`src/rtl/lmul_pkg.sv`:
```
// Shared definitions for schedulers that front the LMUL_unit BF16 multiplier.
package lmul_pkg;

  localparam int BF16_W      = 16;
  localparam int RES_W       = 32;
  localparam int TIMEOUT_DEF = 16;

  typedef enum logic [1:0] {
    ST_IDLE  = 2'd0,
    ST_ISSUE = 2'd1,
    ST_WAIT  = 2'd2,
    ST_RESP  = 2'd3
  } sched_state_e;

endpackage

```
`src/rtl/rr_arbiter.sv`:
```
// Combinational round-robin arbiter: grants the first asserted request at or
// after the pointer, wrapping from N-1 back to 0.
module rr_arbiter #(
  parameter int N = 4,
  parameter int W = (N > 1) ? $clog2(N) : 1
) (
  input  logic [N-1:0] req,
  input  logic [W-1:0] ptr,
  output logic [N-1:0] grant,
  output logic [W-1:0] grant_id,
  output logic         any
);

  // Scan offsets 0..N-1 from the pointer; the first hit wins.
  always_comb begin
    grant    = '0;
    grant_id = '0;
    any      = 1'b0;
    for (int i = 0; i < N; i++) begin
      for (int j = 0; j < N; j++) begin
        if (!any && req[j] && (j == ((int'(ptr) + i) % N))) begin
          any      = 1'b1;
          grant[j] = 1'b1;
          grant_id = W'(j);
        end
      end
    end
  end

endmodule

```
`src/rtl/lmul_scheduler.sv`:
```
// Shares one LMUL_unit among N_REQ requesters: round-robin accept, one-cycle
// start pulse, wait for the unit's ready (with a watchdog), then return the
// tagged result over a valid/ready response channel.
module lmul_scheduler
  import lmul_pkg::*;
#(
  parameter int N_REQ   = 4,
  parameter int ID_W    = 2,
  parameter int TIMEOUT = TIMEOUT_DEF
) (
  input  logic                    clk,
  input  logic                    rst,
  input  logic [N_REQ-1:0]        req_valid,
  input  logic [N_REQ*BF16_W-1:0] req_a,
  input  logic [N_REQ*BF16_W-1:0] req_b,
  output logic [N_REQ-1:0]        req_ready,
  output logic                    rsp_valid,
  input  logic                    rsp_ready,
  output logic [ID_W-1:0]         rsp_id,
  output logic [RES_W-1:0]        rsp_data,
  output logic                    rsp_err,
  output logic                    mul_start,
  output logic [BF16_W-1:0]       mul_a,
  output logic [BF16_W-1:0]       mul_b,
  input  logic                    mul_ready,
  input  logic [RES_W-1:0]        mul_out,
  output logic                    busy
);

  localparam int CNT_W = $clog2(TIMEOUT + 1);

  sched_state_e       state_q, state_d;
  logic [ID_W-1:0]    rr_ptr;
  logic [ID_W-1:0]    cur_id;
  logic [ID_W-1:0]    grant_id;
  logic [N_REQ-1:0]   grant;
  logic               grant_any;
  logic [BF16_W-1:0]  op_a, op_b;
  logic [BF16_W-1:0]  sel_a, sel_b;
  logic [CNT_W-1:0]   wait_cnt;
  logic               blank;
  logic               accept, done_ok, done_to, rsp_hs;

  rr_arbiter #(
    .N (N_REQ),
    .W (ID_W)
  ) u_arb (
    .req      (req_valid),
    .ptr      (rr_ptr),
    .grant    (grant),
    .grant_id (grant_id),
    .any      (grant_any)
  );

  // Only IDLE offers a grant; everything else is busy.
  assign req_ready = (state_q == ST_IDLE) ? grant : '0;
  assign busy      = (state_q != ST_IDLE);
  assign mul_a     = op_a;
  assign mul_b     = op_b;
  assign rsp_id    = cur_id;

  // Select the granted requester's operands (grant is one-hot or zero).
  always_comb begin
    sel_a = '0;
    sel_b = '0;
    for (int i = 0; i < N_REQ; i++) begin
      if (grant[i]) begin
        sel_a = req_a[i*BF16_W +: BF16_W];
        sel_b = req_b[i*BF16_W +: BF16_W];
      end
    end
  end

  // State register.
  always_ff @(posedge clk or posedge rst) begin
    if (rst) state_q <= ST_IDLE;
    else     state_q <= state_d;
  end

  // Next-state decode plus one-cycle event strobes for the datapath.
  // The first WAIT cycle is blanking: a ready left high by the previous
  // operation is ignored and that cycle is not counted by the watchdog.
  always_comb begin
    state_d = state_q;
    accept  = 1'b0;
    done_ok = 1'b0;
    done_to = 1'b0;
    rsp_hs  = 1'b0;
    unique case (state_q)
      ST_IDLE: begin
        if (grant_any) begin
          accept  = 1'b1;
          state_d = ST_ISSUE;
        end
      end
      ST_ISSUE: state_d = ST_WAIT;
      ST_WAIT: begin
        if (!blank) begin
          if (mul_ready) begin
            done_ok = 1'b1;
            state_d = ST_RESP;
          end else if (wait_cnt == CNT_W'(TIMEOUT - 1)) begin
            done_to = 1'b1;
            state_d = ST_RESP;
          end
        end
      end
      ST_RESP: begin
        if (rsp_ready) begin
          rsp_hs  = 1'b1;
          state_d = ST_IDLE;
        end
      end
      default: state_d = ST_IDLE;
    endcase
  end

  // Registered operands, start pulse, watchdog, response and pointer.
  always_ff @(posedge clk or posedge rst) begin
    if (rst) begin
      op_a      <= '0;
      op_b      <= '0;
      cur_id    <= '0;
      mul_start <= 1'b0;
      wait_cnt  <= '0;
      blank     <= 1'b0;
      rsp_valid <= 1'b0;
      rsp_data  <= '0;
      rsp_err   <= 1'b0;
      rr_ptr    <= '0;
    end else begin
      mul_start <= accept;
      if (accept) begin
        op_a   <= sel_a;
        op_b   <= sel_b;
        cur_id <= grant_id;
      end
      if (state_q == ST_ISSUE) begin
        wait_cnt <= '0;
        blank    <= 1'b1;
      end else if (state_q == ST_WAIT) begin
        if (blank) blank    <= 1'b0;
        else       wait_cnt <= wait_cnt + CNT_W'(1);
      end
      if (done_ok) begin
        rsp_valid <= 1'b1;
        rsp_data  <= mul_out;
        rsp_err   <= 1'b0;
      end else if (done_to) begin
        rsp_valid <= 1'b1;
        rsp_data  <= '0;
        rsp_err   <= 1'b1;
      end else if (rsp_hs) begin
        rsp_valid <= 1'b0;
      end
      if (rsp_hs) begin
        rr_ptr <= (cur_id == ID_W'(N_REQ - 1)) ? '0 : cur_id + ID_W'(1);
      end
    end
  end

endmodule

```
`config.mk`:
```
export PLATFORM = ihp-sg13g2
export DESIGN_NAME = lmul_scheduler
export DESIGN_NICKNAME = d
export VERILOG_FILES = /design/src/rtl/lmul_pkg.sv /design/src/rtl/rr_arbiter.sv /design/src/rtl/lmul_scheduler.sv
export SDC_FILE = /design/constraint.sdc
export NUM_CORES = 1
export LEC_CHECK = 0
export BUFFER_PORTS_ARGS = -buffer_cell sg13g2_buf_2
export CORE_MARGIN = 20
export CORE_UTILIZATION = 30
export DETAILED_ROUTE_END_ITERATION = 6
export GPL_TIMING_DRIVEN = 0
export SYNTH_ARGS = -nofsm -noshare
export SYNTH_HDL_FRONTEND = slang
export SYNTH_HIERARCHICAL = 1
export SYNTH_SLANG_ARGS = --single-unit
```
`constraint.sdc`:
```
create_clock -name clk -period 4.02 [get_ports clk]
set_input_delay 1.005 -clock clk [delete_from_list [all_inputs] [get_ports clk]]
set_output_delay 1.005 -clock clk [all_outputs]
set_load 0.02 [all_outputs]
```
# Yosys cells after proc, flatten, opt, wreduce, memory -nomap -nowiden
# Index checks and enable logic that the tools add are counted.
# op_classes
n_div,0
add_sub_neg,5
shift,0
bitwise,3
eq_ne,22
order_cmp,0
n_reduce_logical,60
multipliers,0
n_mux,85
# op_table
cell,count
$logic_not A32 Y1,4
$mux W16,8
$mux W32,2
$mux W1,50
$mux W2,20
$logic_and A1 B1 Y1,31
$eq A3 B3 Y1 const A,6
$logic_not A1 Y1,15
$mux W5,3
$eq A2 B3 Y1 const A,3
$pmux W2 S4,1
$eq A2 B2 Y1 const B,3
$ne A2 B2 Y1 const B,3
$reduce_bool A2 Y1,3
$reduce_or A2 Y1,3
$add A5 B1 Y5 const B,1
$eq A5 B4 Y1 const B,1
$add A2 B1 Y2 const B,2
$add A2 B2 Y2 const B,2
$eq A2 B2 Y1 const A,2
$mux W4,1
$reduce_and A4 Y1,1
$and A1 B1 Y1 const A,3
$ne A3 B3 Y1 const B,1
other kinds (6),6
# word_totals
output_inout_bits,74
latchBits,0
inputBits,168
ff_bits,79
mem_bits_rw,0
rom_bits,0
word_cells,186
memories,0

# Depth between registers and ports, before layout
# Gate-level depths: netlist (run 1).
# depth
depth_word,65
depth_mapped,10
mapped_depth_nobuf,7

# Cells and area by module
# Netlist (run 1), hierarchy kept.
# modules_own_cells
module,cells_each,area_each_um2,n_inst,seq_area_each_um2
lmul_scheduler,472,7751.7,1,3870.1
rr_arbiter,36,350.2,1,0.0

# Least setup slack after synthesis (run 1)
# OpenSTA, ideal clock, no wires.
# synth_path
path_type,input to output
start,input req_valid[1]
end,output req_ready[3]
slack_ns,1.316
arrival_ns,1.699
cell_stages,6
path_buffers,2
t_required_ns,3.015
cell_sequence,nor2_1 o21ai_1 nor2_1 buf_1 buf_1 and2_1
# synth_between
elab_chain_len,60
word_cells_on_any_way,63
classes_between,19 x mux; 44 x reduce/logical
# synth_rtl
item,line_no,text
"start, declared",lmul_scheduler.sv:13,"input logic [N_REQ-1:0] req_valid,"
$logic_and A1 B1 Y1 (2 in series),rr_arbiter.sv:21,if (!any && req[j] && (j == ((int'(ptr) + i) % N))) begin
$mux W1,rr_arbiter.sv:21,
$logic_not A1 Y1,rr_arbiter.sv:21,
$logic_and A1 B1 Y1 (2 in series),rr_arbiter.sv:21,
$mux W1,rr_arbiter.sv:21,
$logic_not A1 Y1,rr_arbiter.sv:21,
$logic_and A1 B1 Y1 (2 in series),rr_arbiter.sv:21,
$mux W1,rr_arbiter.sv:21,
(+40 left out),-,
$logic_not A1 Y1,rr_arbiter.sv:21,
$logic_and A1 B1 Y1 (2 in series),rr_arbiter.sv:21,
$mux W1,rr_arbiter.sv:21,
$logic_not A1 Y1,rr_arbiter.sv:21,
$logic_and A1 B1 Y1 (2 in series),rr_arbiter.sv:21,
$mux W1 *,rr_arbiter.sv:21,
via grant[3],lmul_scheduler.sv:36,logic [N_REQ-1:0] grant;
$mux W4 *,lmul_scheduler.sv:56,assign req_ready = (state_q == ST_IDLE) ? grant : '0;
"end, declared",lmul_scheduler.sv:16,"output logic [N_REQ-1:0] req_ready,"
# The timed path passes the listed nets; every way through them passes the cells marked *.

# Worst setup path after layout (run 1)
# layout_path
start,input req_valid[0]
end,output req_ready[2]
# layout_between
elab_chain_len,59
word_cells_on_any_way,62
classes_between,19 x mux; 43 x reduce/logical
# layout_rtl
item,line_no
$logic_and A1 B1 Y1,rr_arbiter.sv:21
$mux W1,rr_arbiter.sv:21
$logic_not A1 Y1,rr_arbiter.sv:21
$logic_and A1 B1 Y1 (2 in series),rr_arbiter.sv:21
$mux W1,rr_arbiter.sv:21
$logic_not A1 Y1,rr_arbiter.sv:21
$logic_and A1 B1 Y1 (2 in series),rr_arbiter.sv:21
$mux W1,rr_arbiter.sv:21
(+40 left out),-
$logic_not A1 Y1,rr_arbiter.sv:21
$logic_and A1 B1 Y1 (2 in series),rr_arbiter.sv:21
$mux W1,rr_arbiter.sv:21
$logic_not A1 Y1,rr_arbiter.sv:21
$logic_and A1 B1 Y1 (2 in series),rr_arbiter.sv:21
$mux W1 *,rr_arbiter.sv:21
via grant[2],lmul_scheduler.sv:36
$mux W4 *,lmul_scheduler.sv:56
# Marked as above.

==> results.md, run 1 <==
Route:
- The per-cell routed wire length is around 31 um.
- The number of design rule violations left after detail routing is 0.
- The number of vias in the routed layout is between 4000 and 5000.
- The number of routed nets with antenna violations is 0.
- The routed design has around 26000 um of wire.
- For this run, the detailed router's first-pass iteration total came to 4.
- The first routing iteration left approximately 230 violations.
- Using the TritonRoute via totals, the vias-per-cell ratio works out to around 5.8.

Timing:
- The number of hold violations in the final report is 0.
- The number of max-fanout violations in the final report came to 1.
- The number of pins exceeding their max-slew limit in the final report is 0.
- Setup repair after global routing left no endpoint under its margin.
- For the pin with the worst max-slew slack, the measured transition is around 250 ps.
- Measured against its own limit, the worst slew margin works out to between 90% and 100%.
- The clock skew is around 3.2 ps.
- The final count of negative-setup-slack endpoints is 0.
- The accumulated negative setup slack is 0 ps.
- The maximum achievable frequency is slightly above 300 MHz.
- The fraction of the cycle the final worst path needs is slightly above 80%.
- Subtracting the final worst setup slack from the clock period gives 3245 ps.
- After layout, the worst setup slack is roughly 770 ps.

Global routing:
- The overall fraction of global-route tracks in use is under 10%.
- The aggregate global routing overflow is 0.
- The initial antenna violation count was 0.
- The via count of the first global-routing pass is about 5200.
- The maximum number of pins on one net before global-route repair is 17.
- The first global-routing pass estimated 37210 um of wire.

Synth:
- The combined area of all synthesized cells is ~8000 um^2.
- The number of register bits inferred by synthesis is 79.
- The number of cells produced by synthesis is between 500 and 600.
- The register area share after synthesis is between 40 and 50%.
- The number of synthesis warnings is 4.
- After synthesis, the netlist uses 31 different library cells.
- The average instance in the mapped netlist occupies 15.95 um^2.
- When the netlist entered floorplanning its net count stood at a little under 700.

Placed design:
- The pre-CTS setup slack is between 800 and 900 ps.
- Summed over all nets, the half-perimeter wirelength after detailed placement is around 22000 um.
- The number of buffers inserted by port buffering is about 240.
- The last weighted congestion value of the routability-driven placer is roughly 0.66.

Worst setup path:
- The arrival time of data at the critical path endpoint is 2240 ps.
- The number of buffers and inverters on the critical path is 6.
- The type of element launching the critical path is a primary input.
- The maximum fanout along the worst path is 8.
- The depth of the most critical reg-to-reg path is 11.
- For this run, the slowest stage of the critical path takes ~200 ps.
- The worst register-to-register path begins at rr_ptr[1]$_DFFE_PP0P_.
- The worst register-to-register path has a setup slack of approximately 2200 ps.
- The cell with the largest stage delay on the worst path is buf_1.
- The dominant delay contributor by cell family on the critical path is buffers and inverters.
- Walking the worst path, the cells encountered are buf_2 -> nor2_1 -> o21ai_1 -> a21oi_1 -> buf_2 -> buf_1 -> buf_1 -> buf_1 -> and2_1 -> buf_2.
- The critical path in this run is classified as in2out.
- The nature of the critical path endpoint is an output pin.
- The capture instance of the worst register-to-register path is mul_b[6]$_DFFE_PP0P_.
- The data required time of the worst path is about 3000 ps.

Final layout:
- Leaving out fill and tap cells, the most frequent cells in the layout are buf_2, dfrbpq_1, nand2_1.
- The signed area change from the synthesized netlist to the final layout is 40.95%.
- The number of antenna repair diodes is 0.
- The number of nets in the final layout is approximately 990.
- The fraction of final layout cells sized beyond drive strength 1 is 35.90%.
- Leaving out fill and tap cells, the most frequent cell in the layout is buf_2.

Run status:
- The run finished, with violations left.
- The final reports fail on max-fanout violations.

Clocking:
- Counting the buffers created by CTS gives 17.
- In this run, post-CTS repair resized a total of 0 instances.
- The CTS tree is done.
- In this run the deepest clock path goes through 2 buffers.
- Post-CTS timing repair inserted 0 buffers for setup.
- The clock reaches the later pin of the worst-skew pair after about 290 ps.
- The number of clock sinks seen by CTS is 79.
- The H-tree generated during clock tree synthesis spans 4 levels.
- The number of hold buffers added after CTS was 0.
- The clock slew seen by the registers of the worst setup and hold paths is roughly 30 ps.
- The clock root buffer is buf_8.

Floorplan:
- Tap insertion was completed with 0 tapcells.
- approximately 240 I/O pins were placed.
- The die covers approximately 42000 um^2.
- The overall die height is ~200 um.
- The die is 204.4 um wide.
- The floorplan row count is between 40 and 50.
- The initial utilization of the core area, before any placement, comes to approximately 31%.
- The core footprint is 26060 um^2.

Power and ir drop:
- The power density relative to cell area is 353.7 nW/um^2.
- Across the VDD grid, the largest voltage drop is between 3 and 4 mV.
- The leakage power figure is 994.8 nW.

Min path:
- The worst hold endpoint is rsp_valid$_DFFE_PP0P_.
- The worst hold path class is reg2reg.
- The worst hold path passes through 2 cells.
- In this run the most critical hold path is launched from rsp_valid$_DFFE_PP0P_.

Job:
- Max-cap violations in this run came to 0.
-- per-stage QoR --
step | area, um^2 | hold WS, ps | total power [mW] | utilization, % | instances
floorplan | 8103 | 303.1 | 2.585 | - | 508
global placement | 10290 | 274.3 | 3.119 | 39.48 | 749
detailed placement | 10670 | 282.1 | 3.191 | 40.93 | 801
CTS | 11420 | 291.1 | 4.061 | 43.82 | 819
global route | 11420 | 304.0 | 4.237 | 43.82 | 819
finish | 11420 | 288.0 | 4.039 | 43.82 | 819
-- worst register-to-register path: cells and delay by family, from the launching register on --
kind            cells  stage delay, ps
simple gates        1             210
compound gates      4             410
buf+inv             6             870
flops               1             250
-- layout make-up --
cell class | instances | area (um^2)
inverter | 43 | 235.9
clock buffer | 17 | 749.3
timing repair buffer | 293 | 2564
clock inverter | 1 | 5.443
fill | 1610 | 14640
sequential | 79 | 3870
multi-input combinational | 339 | 3377
buffer | 47 | 620.5
-- routing by layer --
| layer | vias up | routed length [um] | track usage [%] |
|---|---|---|---|
| Metal4 | 0 | 576 | 0.07395 |
| Metal2 | 2219 | 10870 | 16.24 |
| Metal3 | 74 | 14270 | 15.73 |
| Metal1 | 2463 | - | - |
| Metal5 | - | 0 | 0 |
-- flip-flops by register name, summed over array words and instances (netlist names) --
register	cells
blank	1
mul_a	16
mul_b	16
mul_start	1
rr_ptr	2
rsp_data	32
rsp_err	1
rsp_id	2
rsp_valid	1
state_q	2
wait_cnt	5
-- report_power, final --
| part | total (mW) | switching, mW | internal [mW] |
|---|---|---|---|
| logic | 1.48 | 0.830 | 0.654 |
| clock network | 0.861 | 0.264 | 0.595 |
| registers | 1.69 | 0.127 | 1.57 |
-- worst max path at each step --
stage,start,to,slack (ps),depth (start not counted)
after detailed placement,req_valid[0],req_ready[2],810,10
after floorplan,req_valid[1],req_ready[3],1320,6
after CTS,req_valid[0],req_ready[2],800,10
final,req_valid[0],req_ready[2],770,10
after global placement,rst,mul_b[1]$_DFFE_PP0P_,740,2
after global routing,req_valid[3],req_ready[2],670,10
-- logic make-up (layout without fill, tap and decap cells) --
| family | Yosys count | in the layout | synth area share (%) |
|---|---|---|---|
| xor+xnor | 2 | 2 | 0.3583 |
| mux | 2 | 2 | 0.4479 |
| buf+inv | 90 | 401 | 10.57 |
| simple gates | 180 | 180 | 20.33 |
| flops | 79 | 79 | 47.77 |
| compound gates | 155 | 155 | 20.52 |
-- synth_stat cells (all sizes together) --
library cell  number  area share, %
a21o               1           0.16
a21oi             42            4.8
a221oi            35            6.3
a22oi             32            4.3
and2               7           0.78
buf               47            7.7
dfrbpq            79             48
inv               43            2.9
mux2               2           0.45
nand2             75            6.8
nand2b             6           0.81
nand3              2           0.22
nand3b             5           0.78
nor2               9           0.85
nor2b             38            4.3
nor3               3           0.34
nor4               2           0.40
o21ai             45            5.0
or2                1           0.11
or3               32            5.0
xnor2              2           0.36
No activity file was read; power rests on OpenSTA's default activity.
==> run 2: changes to the inputs <==
- ABC_AREA: not set -> 1
- clock period: 4.02 -> 2.79 ns (I/O delays scaled with it)
==> run 2 against run 1 <==
The run ends with max-fanout violations, negative setup slack unresolved. Via count increased by 21%. Core utilization increased by 1.0 points. Combinational power increased by 110%. Total power increased by 66%. Clock skew increased by 3.0 ps. Wire length increased by 14%. Flip-flop and latch count unchanged. Worst setup slack got worse by 840 ps. Register-to-register slack got worse by 2100 ps. First-iteration DRC count decreased by 5.6%. Sequential share of layout area decreased by 3.5 points. Final cell count increased by 28%.
==> results.md, run 2 <==
Run status:
- The run finished, with violations left.
- The checks that failed: max-fanout violations, negative setup slack.

Floorplan:
- The floorplan row count is 44.
- The top-level port count is 242.
- The overall die height is 211.5 um.
- The die span in x is 211.5 um.
- The number of tap cells added at floorplan is 0.
- The floorplan step defined a core boundary enclosing between 20000 and 30000 um^2.
- The area enclosed by the die boundary is approximately 45000 um^2.
- The initial core utilization is between 30 and 40%.

Timing:
- The final count of negative-setup-slack endpoints is 2.
- Final hold analysis gives a worst-case slack of ~290 ps.
- The number of pins exceeding their max-slew limit in the final report is 0.
- The maximum achievable frequency is around 350 MHz.
- Setup repair after global routing could not meet its margin everywhere.
- Of the available clock period, the critical path in the final layout requires 102.4%.
- The number of max-fanout violations in the final report is 1.
- For the final database, setup skew stands at roughly 6.3 ps.
- The number of hold violations in the final report is 0.
- Measured against its own limit, the worst slew margin works out to a little under 90%.
- After routing, the total negative slack on setup checks comes to -80.48 ps.
- At the pin with the least slew margin, the transition time is approximately 320 ps.
- Setup slack on the critical path of the routed design comes to -66.14 ps.
- The minimum period implied by the final worst setup slack is between 2000 and 3000 ps.

Global routing:
- The via count of the first global-routing pass came to 5914.
- The initial antenna violation count is 0.
- The maximum number of pins on one net before global-route repair is 17.
- The aggregate global routing overflow is 0.
- The overall fraction of global-route tracks in use is 8.677%.
- The first global-routing pass estimated about 43000 um of wire.

Synth:
- The number of register bits inferred by synthesis is between 70 and 80.
- The biggest area contributor in the post-synthesis netlist is dfrbpq_1.
- Sorting the synthesized cells by area gives the leading types as dfrbpq_1, nand2_1, nand3_1.
- The cell with the most instances after synthesis is nand2_1.
- The most used flip-flop cell after synthesis is dfrbpq_1.
- For this run, the number of Yosys warnings is 4.
- The synthesized area per cell is 12.75 um^2.
- By count the netlist is led by nand2_1, nand3_1, dfrbpq_1, a21oi_1, inv_1.
- Summing every instance area after synthesis gives about 8800 um^2.
- The distinct cell type count after synthesis is 23.
- The top cell type's share of synthesized area is between 40 and 50%.
- Synthesis produced a netlist with a net count of 860.
- The number of cells produced by synthesis is about 690.
- After synthesis, flip-flops and latches occupy ~44% of the total area.

Worst setup path:
- In this run the critical register-to-register path is captured at rsp_id[1]$_DFFE_PP0P_.
- STA puts the critical path data arrival time at 2160 ps.
- The worst reg-to-reg setup slack is about 100 ps.
- The beginning of the worst register-to-register path is rr_ptr[0]$_DFFE_PP0P_.
- The worst setup path is captured at an output pin.
- The worst setup path is launched from a primary input.
- The worst register-to-register path has a depth of 30.
- The startpoint-to-endpoint class of the critical path is in2out.
- For the worst setup path, the data required time is 2090 ps.
- Of all nets on the critical path, the largest fanout is 4.

Power and ir drop:
- Power spread over the standard cell area amounts to roughly 530 nW/um^2.
- Across the VDD grid, the largest voltage drop is around 10 mV.
- Summed over all cells, the static leakage comes to about 1100 nW.

Route:
- The DRC violation total after the first TritonRoute iteration is 220.
- The detailed-routing iteration count for the pre-antenna-repair pass is 4.
- The per-cell routed wire length is 27.97 um.
- The aggregate routed wire length is roughly 29000 um.
- The Metal4 routed wirelength is 935 um.
- For this block, wires on Metal2 add up to ~15000 um.
- The routed design uses between 10000 and 15000 um of Metal3 wire.
- The count of nets left with antenna violations once routing finished came out at 0.
- The number of vias in the routed layout is ~5700.
- Dividing the detail-routed via count by the number of cells gives between 5 and 6.
- After detailed routing, the number of remaining DRC violations is 0.

Final layout:
- The leading cell type in the layout, fill and taps excluded is nand2_1.
- Leaving out fill and tap cells, the most frequent cells in the layout are nand2_1, buf_2, buf_1.
- The fraction of final layout cells sized beyond drive strength 1 is approximately 30%.
- Once layout is complete, the cells apart from fillers number approximately 1000.
- The register name with the most flops is rsp_data.
- The register with the most flip-flops in the layout has 32 of them.
- In the final design database the tool counted between 1000 and 1500 nets.
- For this run, the share of the core covered by cells in the final layout is about 45%.
- The number of antenna diodes in the final layout is 0.
- Relative to the synthesized area, the layout overhead comes to 44.49%.

Placed design:
- The last weighted congestion value of the routability-driven placer is a little under 0.6.
- The pre-CTS setup slack is -305.2 ps.
- After legalization and detailed placement, the total HPWL measured around 24000 um.
- Including well taps, the total number of placed cells is 984.
- During placement, the flow inserted port buffers numbering around 240.

Clocking:
- The buffer levels on the longest clock path is 2.
- The clock latency at the later pin of the worst-skew pair is 300 ps.
- The count of hold-fix buffers inserted at cts is 0.
- The CTS tree is done.
- In this run, CTS created clock tree buffers numbering 17.
- CTS built an H-tree with a depth of 4.
- The number of clock sinks seen by CTS is 79.
- Clock-pin slew was measured on the worst setup and hold paths at ~30 ps.
- The clock root buffer is buf_8.

Min path:
- Along the worst hold path, the cell count comes to 2.
- The worst hold endpoint is rsp_data[10]$_DFFE_PP0P_.
- In this run the most critical hold path is launched from rsp_data[10]$_DFFE_PP0P_.
- The path class of the tightest hold or removal check is reg2reg.

Job:
- The number of maximum-capacitance constraint violations is 0.
-- run 2: logic make-up (layout without fill, tap and decap cells) --
kind of cell | count (synthesis) | in the layout | synth area share [%]
compound gates | 76 | 76 | 7.813
xor+xnor | 1 | 1 | 0.1645
buf+inv | 102 | 459 | 9.354
flops | 79 | 79 | 43.85
mux | 2 | 2 | 0.4112
simple gates | 432 | 432 | 38.40
-- run 2: worst max-delay path by stage --
stage                       startpoint           end  depth (start not counted)
final                     req_valid[2]  req_ready[3]                         14
after floorplan           req_valid[3]  req_ready[3]                         12
after detailed placement  req_valid[1]  req_ready[3]                         15
after CTS                 req_valid[1]  req_ready[1]                         23
after global routing      req_valid[3]  req_ready[3]                         14
after global placement    req_valid[1]  req_ready[3]                         14
-- run 2: where the power goes --
group | switching, mW | internal [mW]
Combinational | 1.84 | 1.20
Clock | 0.381 | 0.858
Sequential | 0.174 | 2.24
Total | 2.40 | 4.31
-- run 2: critical path, cell delays in order --
cell and delay, ps:
buf_8 60, nand3_1 60, nand2_2 80, buf_1 80
nor2_2 60, nand4_1 140, nor3_2 140, nand4_1 160
nor3_2 130, nand3_1 140, nand2_2 100, buf_8 100
nor2b_2 110, buf_8 90
-- run 2: metal layers --
metal / global-route usage [%] / vias to the layer above / share of wire, %
Metal5: 0 / - / 0
Metal2: 21.45 / 2645 / 52
Metal4: 0.2573 / 0 / 3.2
Metal3: 13.86 / 130 / 45
Metal1: - / 2972 / -
-- run 2: cell type report --
| cell class | instances | area (um^2) |
|---|---|---|
| Clock buffer | 17 | 749.3 |
| Clock inverter | 1 | 5.443 |
| Fill cell | 1814 | 15670 |
| Inverter | 58 | 375.6 |
| Multi-Input combinational cell | 511 | 4175 |
| Timing Repair Buffer | 345 | 3123 |
| Buffer | 38 | 453.6 |
| Sequential cell | 79 | 3870 |
-- run 2: timing repair --
item,in CTS,in global routing
endpoints found under the setup margin,4,29
resized for setup,27,25
pin swaps,9,14
setup buffers,52,16
-- run 2: metrics by stage --
stage | power (mW) | instance area (um^2)
final | 6.702 | 12750
after global routing | 7.176 | 12750
after CTS | 6.709 | 12630
after detailed placement | 5.229 | 11380
after global placement | 5.067 | 11010
after floorplan | 4.105 | 8825
==> run 3: changes to the inputs <==
- BUFFER_PORTS_ARGS: -buffer_cell sg13g2_buf_2 -> not set
- DONT_BUFFER_PORTS: not set -> 1
==> run 3 against run 2 <==
The run ends with max-fanout violations unresolved. Worst hold slack improved by 16 ps. Flip-flop and latch count did not move. Sequential power rose by 14%. Sequential share of layout area rose by 8.0 points. Clock power barely moved. Design area fell by 21%. First-iteration DRC count rose by 1.8%. Clock skew fell by 0.93 ps. Via count fell by 16%. Highest routed layer unchanged.
==> results.md, run 3 (synthesis gave the netlist of run 2 again) <==
Power and ir drop:
- Sequential cells account for 44.8% of the total power.
- The clock network burns between 20% and 30% of the power.
- The net switching fraction of the power is 36.40%.
- Internal power comes to 3.915 mW.
- The sum of internal, switching and leakage power is 6.157 mW.
- The logic gate share of total power is between 30% and 40%.
- The maximum resistive drop on vdd is 31.41 mV.
- The power density relative to cell area is 610.6 nW/um^2.
- Summed over all cells, the static leakage comes to 1189 nW.
- In this run the power spent charging and discharging nets is about 2.2 mW.

Final layout:
- The number of antenna repair diodes is 0.
- With fillers left out, the area of the finished cells amounts to a little over 10000 um^2.
- The register name with the most flops is rsp_data.
- For this run, the post-layout net count is 941.
- The area growth from synthesis to layout is 14.27%.
- The flip-flop count of the largest register after layout is 32.
- Leaving out fill and tap cells, the most frequent cell in the layout is nand2_1.
- The library cells used most frequently in the layout, excluding fill and tap cells, are nand2_1, nand3_1, buf_1.
- The fraction of final layout cells sized beyond drive strength 1 is 8.031%.
- The fill cell total of the finished layout is around 1900.

Placed design:
- Routability-driven placement finished with a final weighted congestion of between 0.5 and 0.6.
- The pre-CTS setup slack is -222.9 ps.
- Input and output buffers added on the ports amount to 0.
- The placement-stage cell area is 9195 um^2.
- The HPWL after detailed placement is between 20000 and 25000 um.

Timing:
- Setup repair after global routing could not meet its margin everywhere.
- Setup violations remaining at the end of the flow were counted as 0.
- The number of hold violations in the final report is 0.
- The fraction of the cycle the final worst path needs is between 90% and 100%.
- The minimum period implied by the final worst setup slack is roughly 2700 ps.
- The number of max-fanout violations in the final report is 1.
- The number of pins exceeding their max-slew limit in the final report was 0.
- The worst relative slew slack is a little under 90%.
- In the post-route analysis, the smallest setup slack over all paths is about 48 ps.
- The maximum achievable frequency is between 300 and 400 MHz.
- Across the routed clock network, the largest skew measured is 5.340 ps.
- For the pin with the worst max-slew slack, the measured transition is 331.1 ps.

Worst setup path:
- The nature of the critical path endpoint is an output pin.
- The beginning of the worst register-to-register path is rr_ptr[0]$_DFFE_PP0P_.
- The depth of the most critical reg-to-reg path is 18.
- The maximum fanout along the worst path is 4.
- For the worst setup path, the data required time is 2090 ps.
- The worst reg-to-reg setup slack is around 450 ps.
- The worst register-to-register path ends at mul_a[2]$_DFFE_PP0P_.
- The startpoint-to-endpoint class of the critical path is in2out.
- The most critical setup path has its endpoint at req_ready[3].
- In this run the worst setup path begins at req_valid[2].
- Data on the critical path arrives at its endpoint at ~2000 ps.
- STA classifies the critical path startpoint as a primary input.

Floorplan:
- The die covers between 40000 and 50000 um^2.
- The core region is around 28000 um^2.
- Tap insertion was completed with 0 tapcells.
- In this run the horizontal extent of the chip is ~210 um.
- The top-level port count is between 200 and 250.
- The initial utilization of the core area, before any placement, comes to approximately 31%.
- The overall die height is 211.5 um.
- The floorplan row count is 44.

Global routing:
- The Metal4 routing resource usage after global routing is less than 1%.
- The most crowded layer after global routing is Metal2.
- The first global-routing pass estimated 37950 um of wire.
- Entering global routing, the biggest net connects 17 pins.
- The Metal2 global-route usage is between 10% and 20%.
- In the global route stage, overall resource usage came out at about 8%.
- The initial antenna violation count is 0.
- Global routing used about an eighth of the available Metal3 tracks.
- Global routing finished with a remaining overflow of 0.
- The via count of the first global-routing pass is 4814.

Route:
- Dividing the detail-routed wire length by the instance count gives 34.55 um.
- After detailed routing, the total wire length is between 20000 and 30000 um.
- The DRC violation total after the first TritonRoute iteration is 224.
- Once detail routing completed, the nets flagged for antenna violations numbered 0.
- Using the TritonRoute via totals, the vias-per-cell ratio works out to ~6.2.
- For this block, the via count after detailed routing is roughly 4800.
- The number of design rule violations left after detail routing is 0.
- For this run, the detailed router's first-pass iteration total came to 6.

Min path:
- The worst hold path class is reg2reg.

Clocking:
- At the later pin of the worst-skew pair, clock insertion delay measures 300 ps.
- In this run the number of H-tree levels came out at 4.
- The buffer levels on the longest clock path is 2.
- For this design, the CTS-stage hold fixing added 0 buffers.
- The CTS tree is done.
- The number of buffers added by the clock tree synthesis step is 17.
- The clock root buffer is buf_8.
- After clock tree synthesis, the clock-pin slew on the worst setup and hold paths is 30 ps.
- The number of clock sinks seen by CTS is 79.

Run status:
- The final reports fail on max-fanout violations.
- The flow ran to the end, but the final reports show violations.

Job:
- The tool flagged a number of max-cap violations equal to 0.
==> run 3: cell types whose count changed in the layout (fill, tap and decap cells not counted), moves of 2 or more <==
| cell | delta |
|---|---|
| buf_16 | -2 |
| buf_2 | -242 |
| nor2b_1 | +2 |
| inv_8 | -2 |
| inv_2 | -2 |
| nor3_2 | -2 |
| inv_1 | +3 |
| buf_8 | -6 |
| nor3_1 | +2 |
| buf_1 | -28 |
| nor2b_2 | -2 |
==> run 3: critical path, cell delays in order <==
cell and delay, ps:
nand3_1 50, nand2_2 80, nor2_2 70, nand4_1 150, nor3_2 150, nand4_1 150
nor3_2 130, nand3_1 130, nand2_2 100, buf_8 90, buf_2 80, nor2b_2 160
==> run 3: timing repair <==
action	CTS	global route
gates resized for setup	6	8
setup buffers	5	8
setup endpoints to repair	2	4
pin swaps	1	8
==> run 3: final cells by class <==
class                           count  area, um^2  area share [%]
Buffer                             42       479.0           4.750
Timing Repair Buffer               64       480.8           4.768
Clock inverter                      1       5.443         0.05398
Clock buffer                       17       749.3           7.431
Inverter                           58       352.0           3.490
Sequential cell                    79        3870           38.38
Multi-Input combinational cell    511        4148           41.13
==> run 3: through the flow <==
step | TNS, ps | hold slack (ps) | instances | util, %
global route | -182.7 | 334.3 | 772 | 35.48
CTS | 0 | 305.5 | 766 | 35.20
global placement | -9110 | 286.9 | 692 | 31.05
floorplan | 0 | 276.8 | 692 | -
detailed placement | -317.9 | 302.0 | 743 | 32.35
finish | 0 | 304.3 | 772 | 35.48
==> run 3: layer usage <==
layer	wire [um]	vias up
Metal1	-	2422
Metal2	13960	2254
Metal3	12020	126
Metal4	697	0
Metal5	0	-
==> run 3: worst min path at each step <==
stage | startpoint | endpoint | cells past startpoint
floorplan | blank$_DFFE_PP0P_ | blank$_DFFE_PP0P_ | 2
global placement | blank$_DFFE_PP0P_ | blank$_DFFE_PP0P_ | 2
detailed placement | blank$_DFFE_PP0P_ | blank$_DFFE_PP0P_ | 2
CTS | blank$_DFFE_PP0P_ | blank$_DFFE_PP0P_ | 2
global route | blank$_DFFE_PP0P_ | blank$_DFFE_PP0P_ | 2
finish | blank$_DFFE_PP0P_ | blank$_DFFE_PP0P_ | 2
==> run 3: power groups by stage <==
stage | registers, mW | clock network, mW | logic, mW
2_1_floorplan | 2.65 | 0 | 1.46
3_3_place_gp | 2.80 | 0 | 1.91
3_5_place_dp | 2.79 | 0 | 2.08
4_1_cts | 2.79 | 1.27 | 2.12
5_1_grt | 2.81 | 1.32 | 2.46
6_report | 2.76 | 1.24 | 2.16
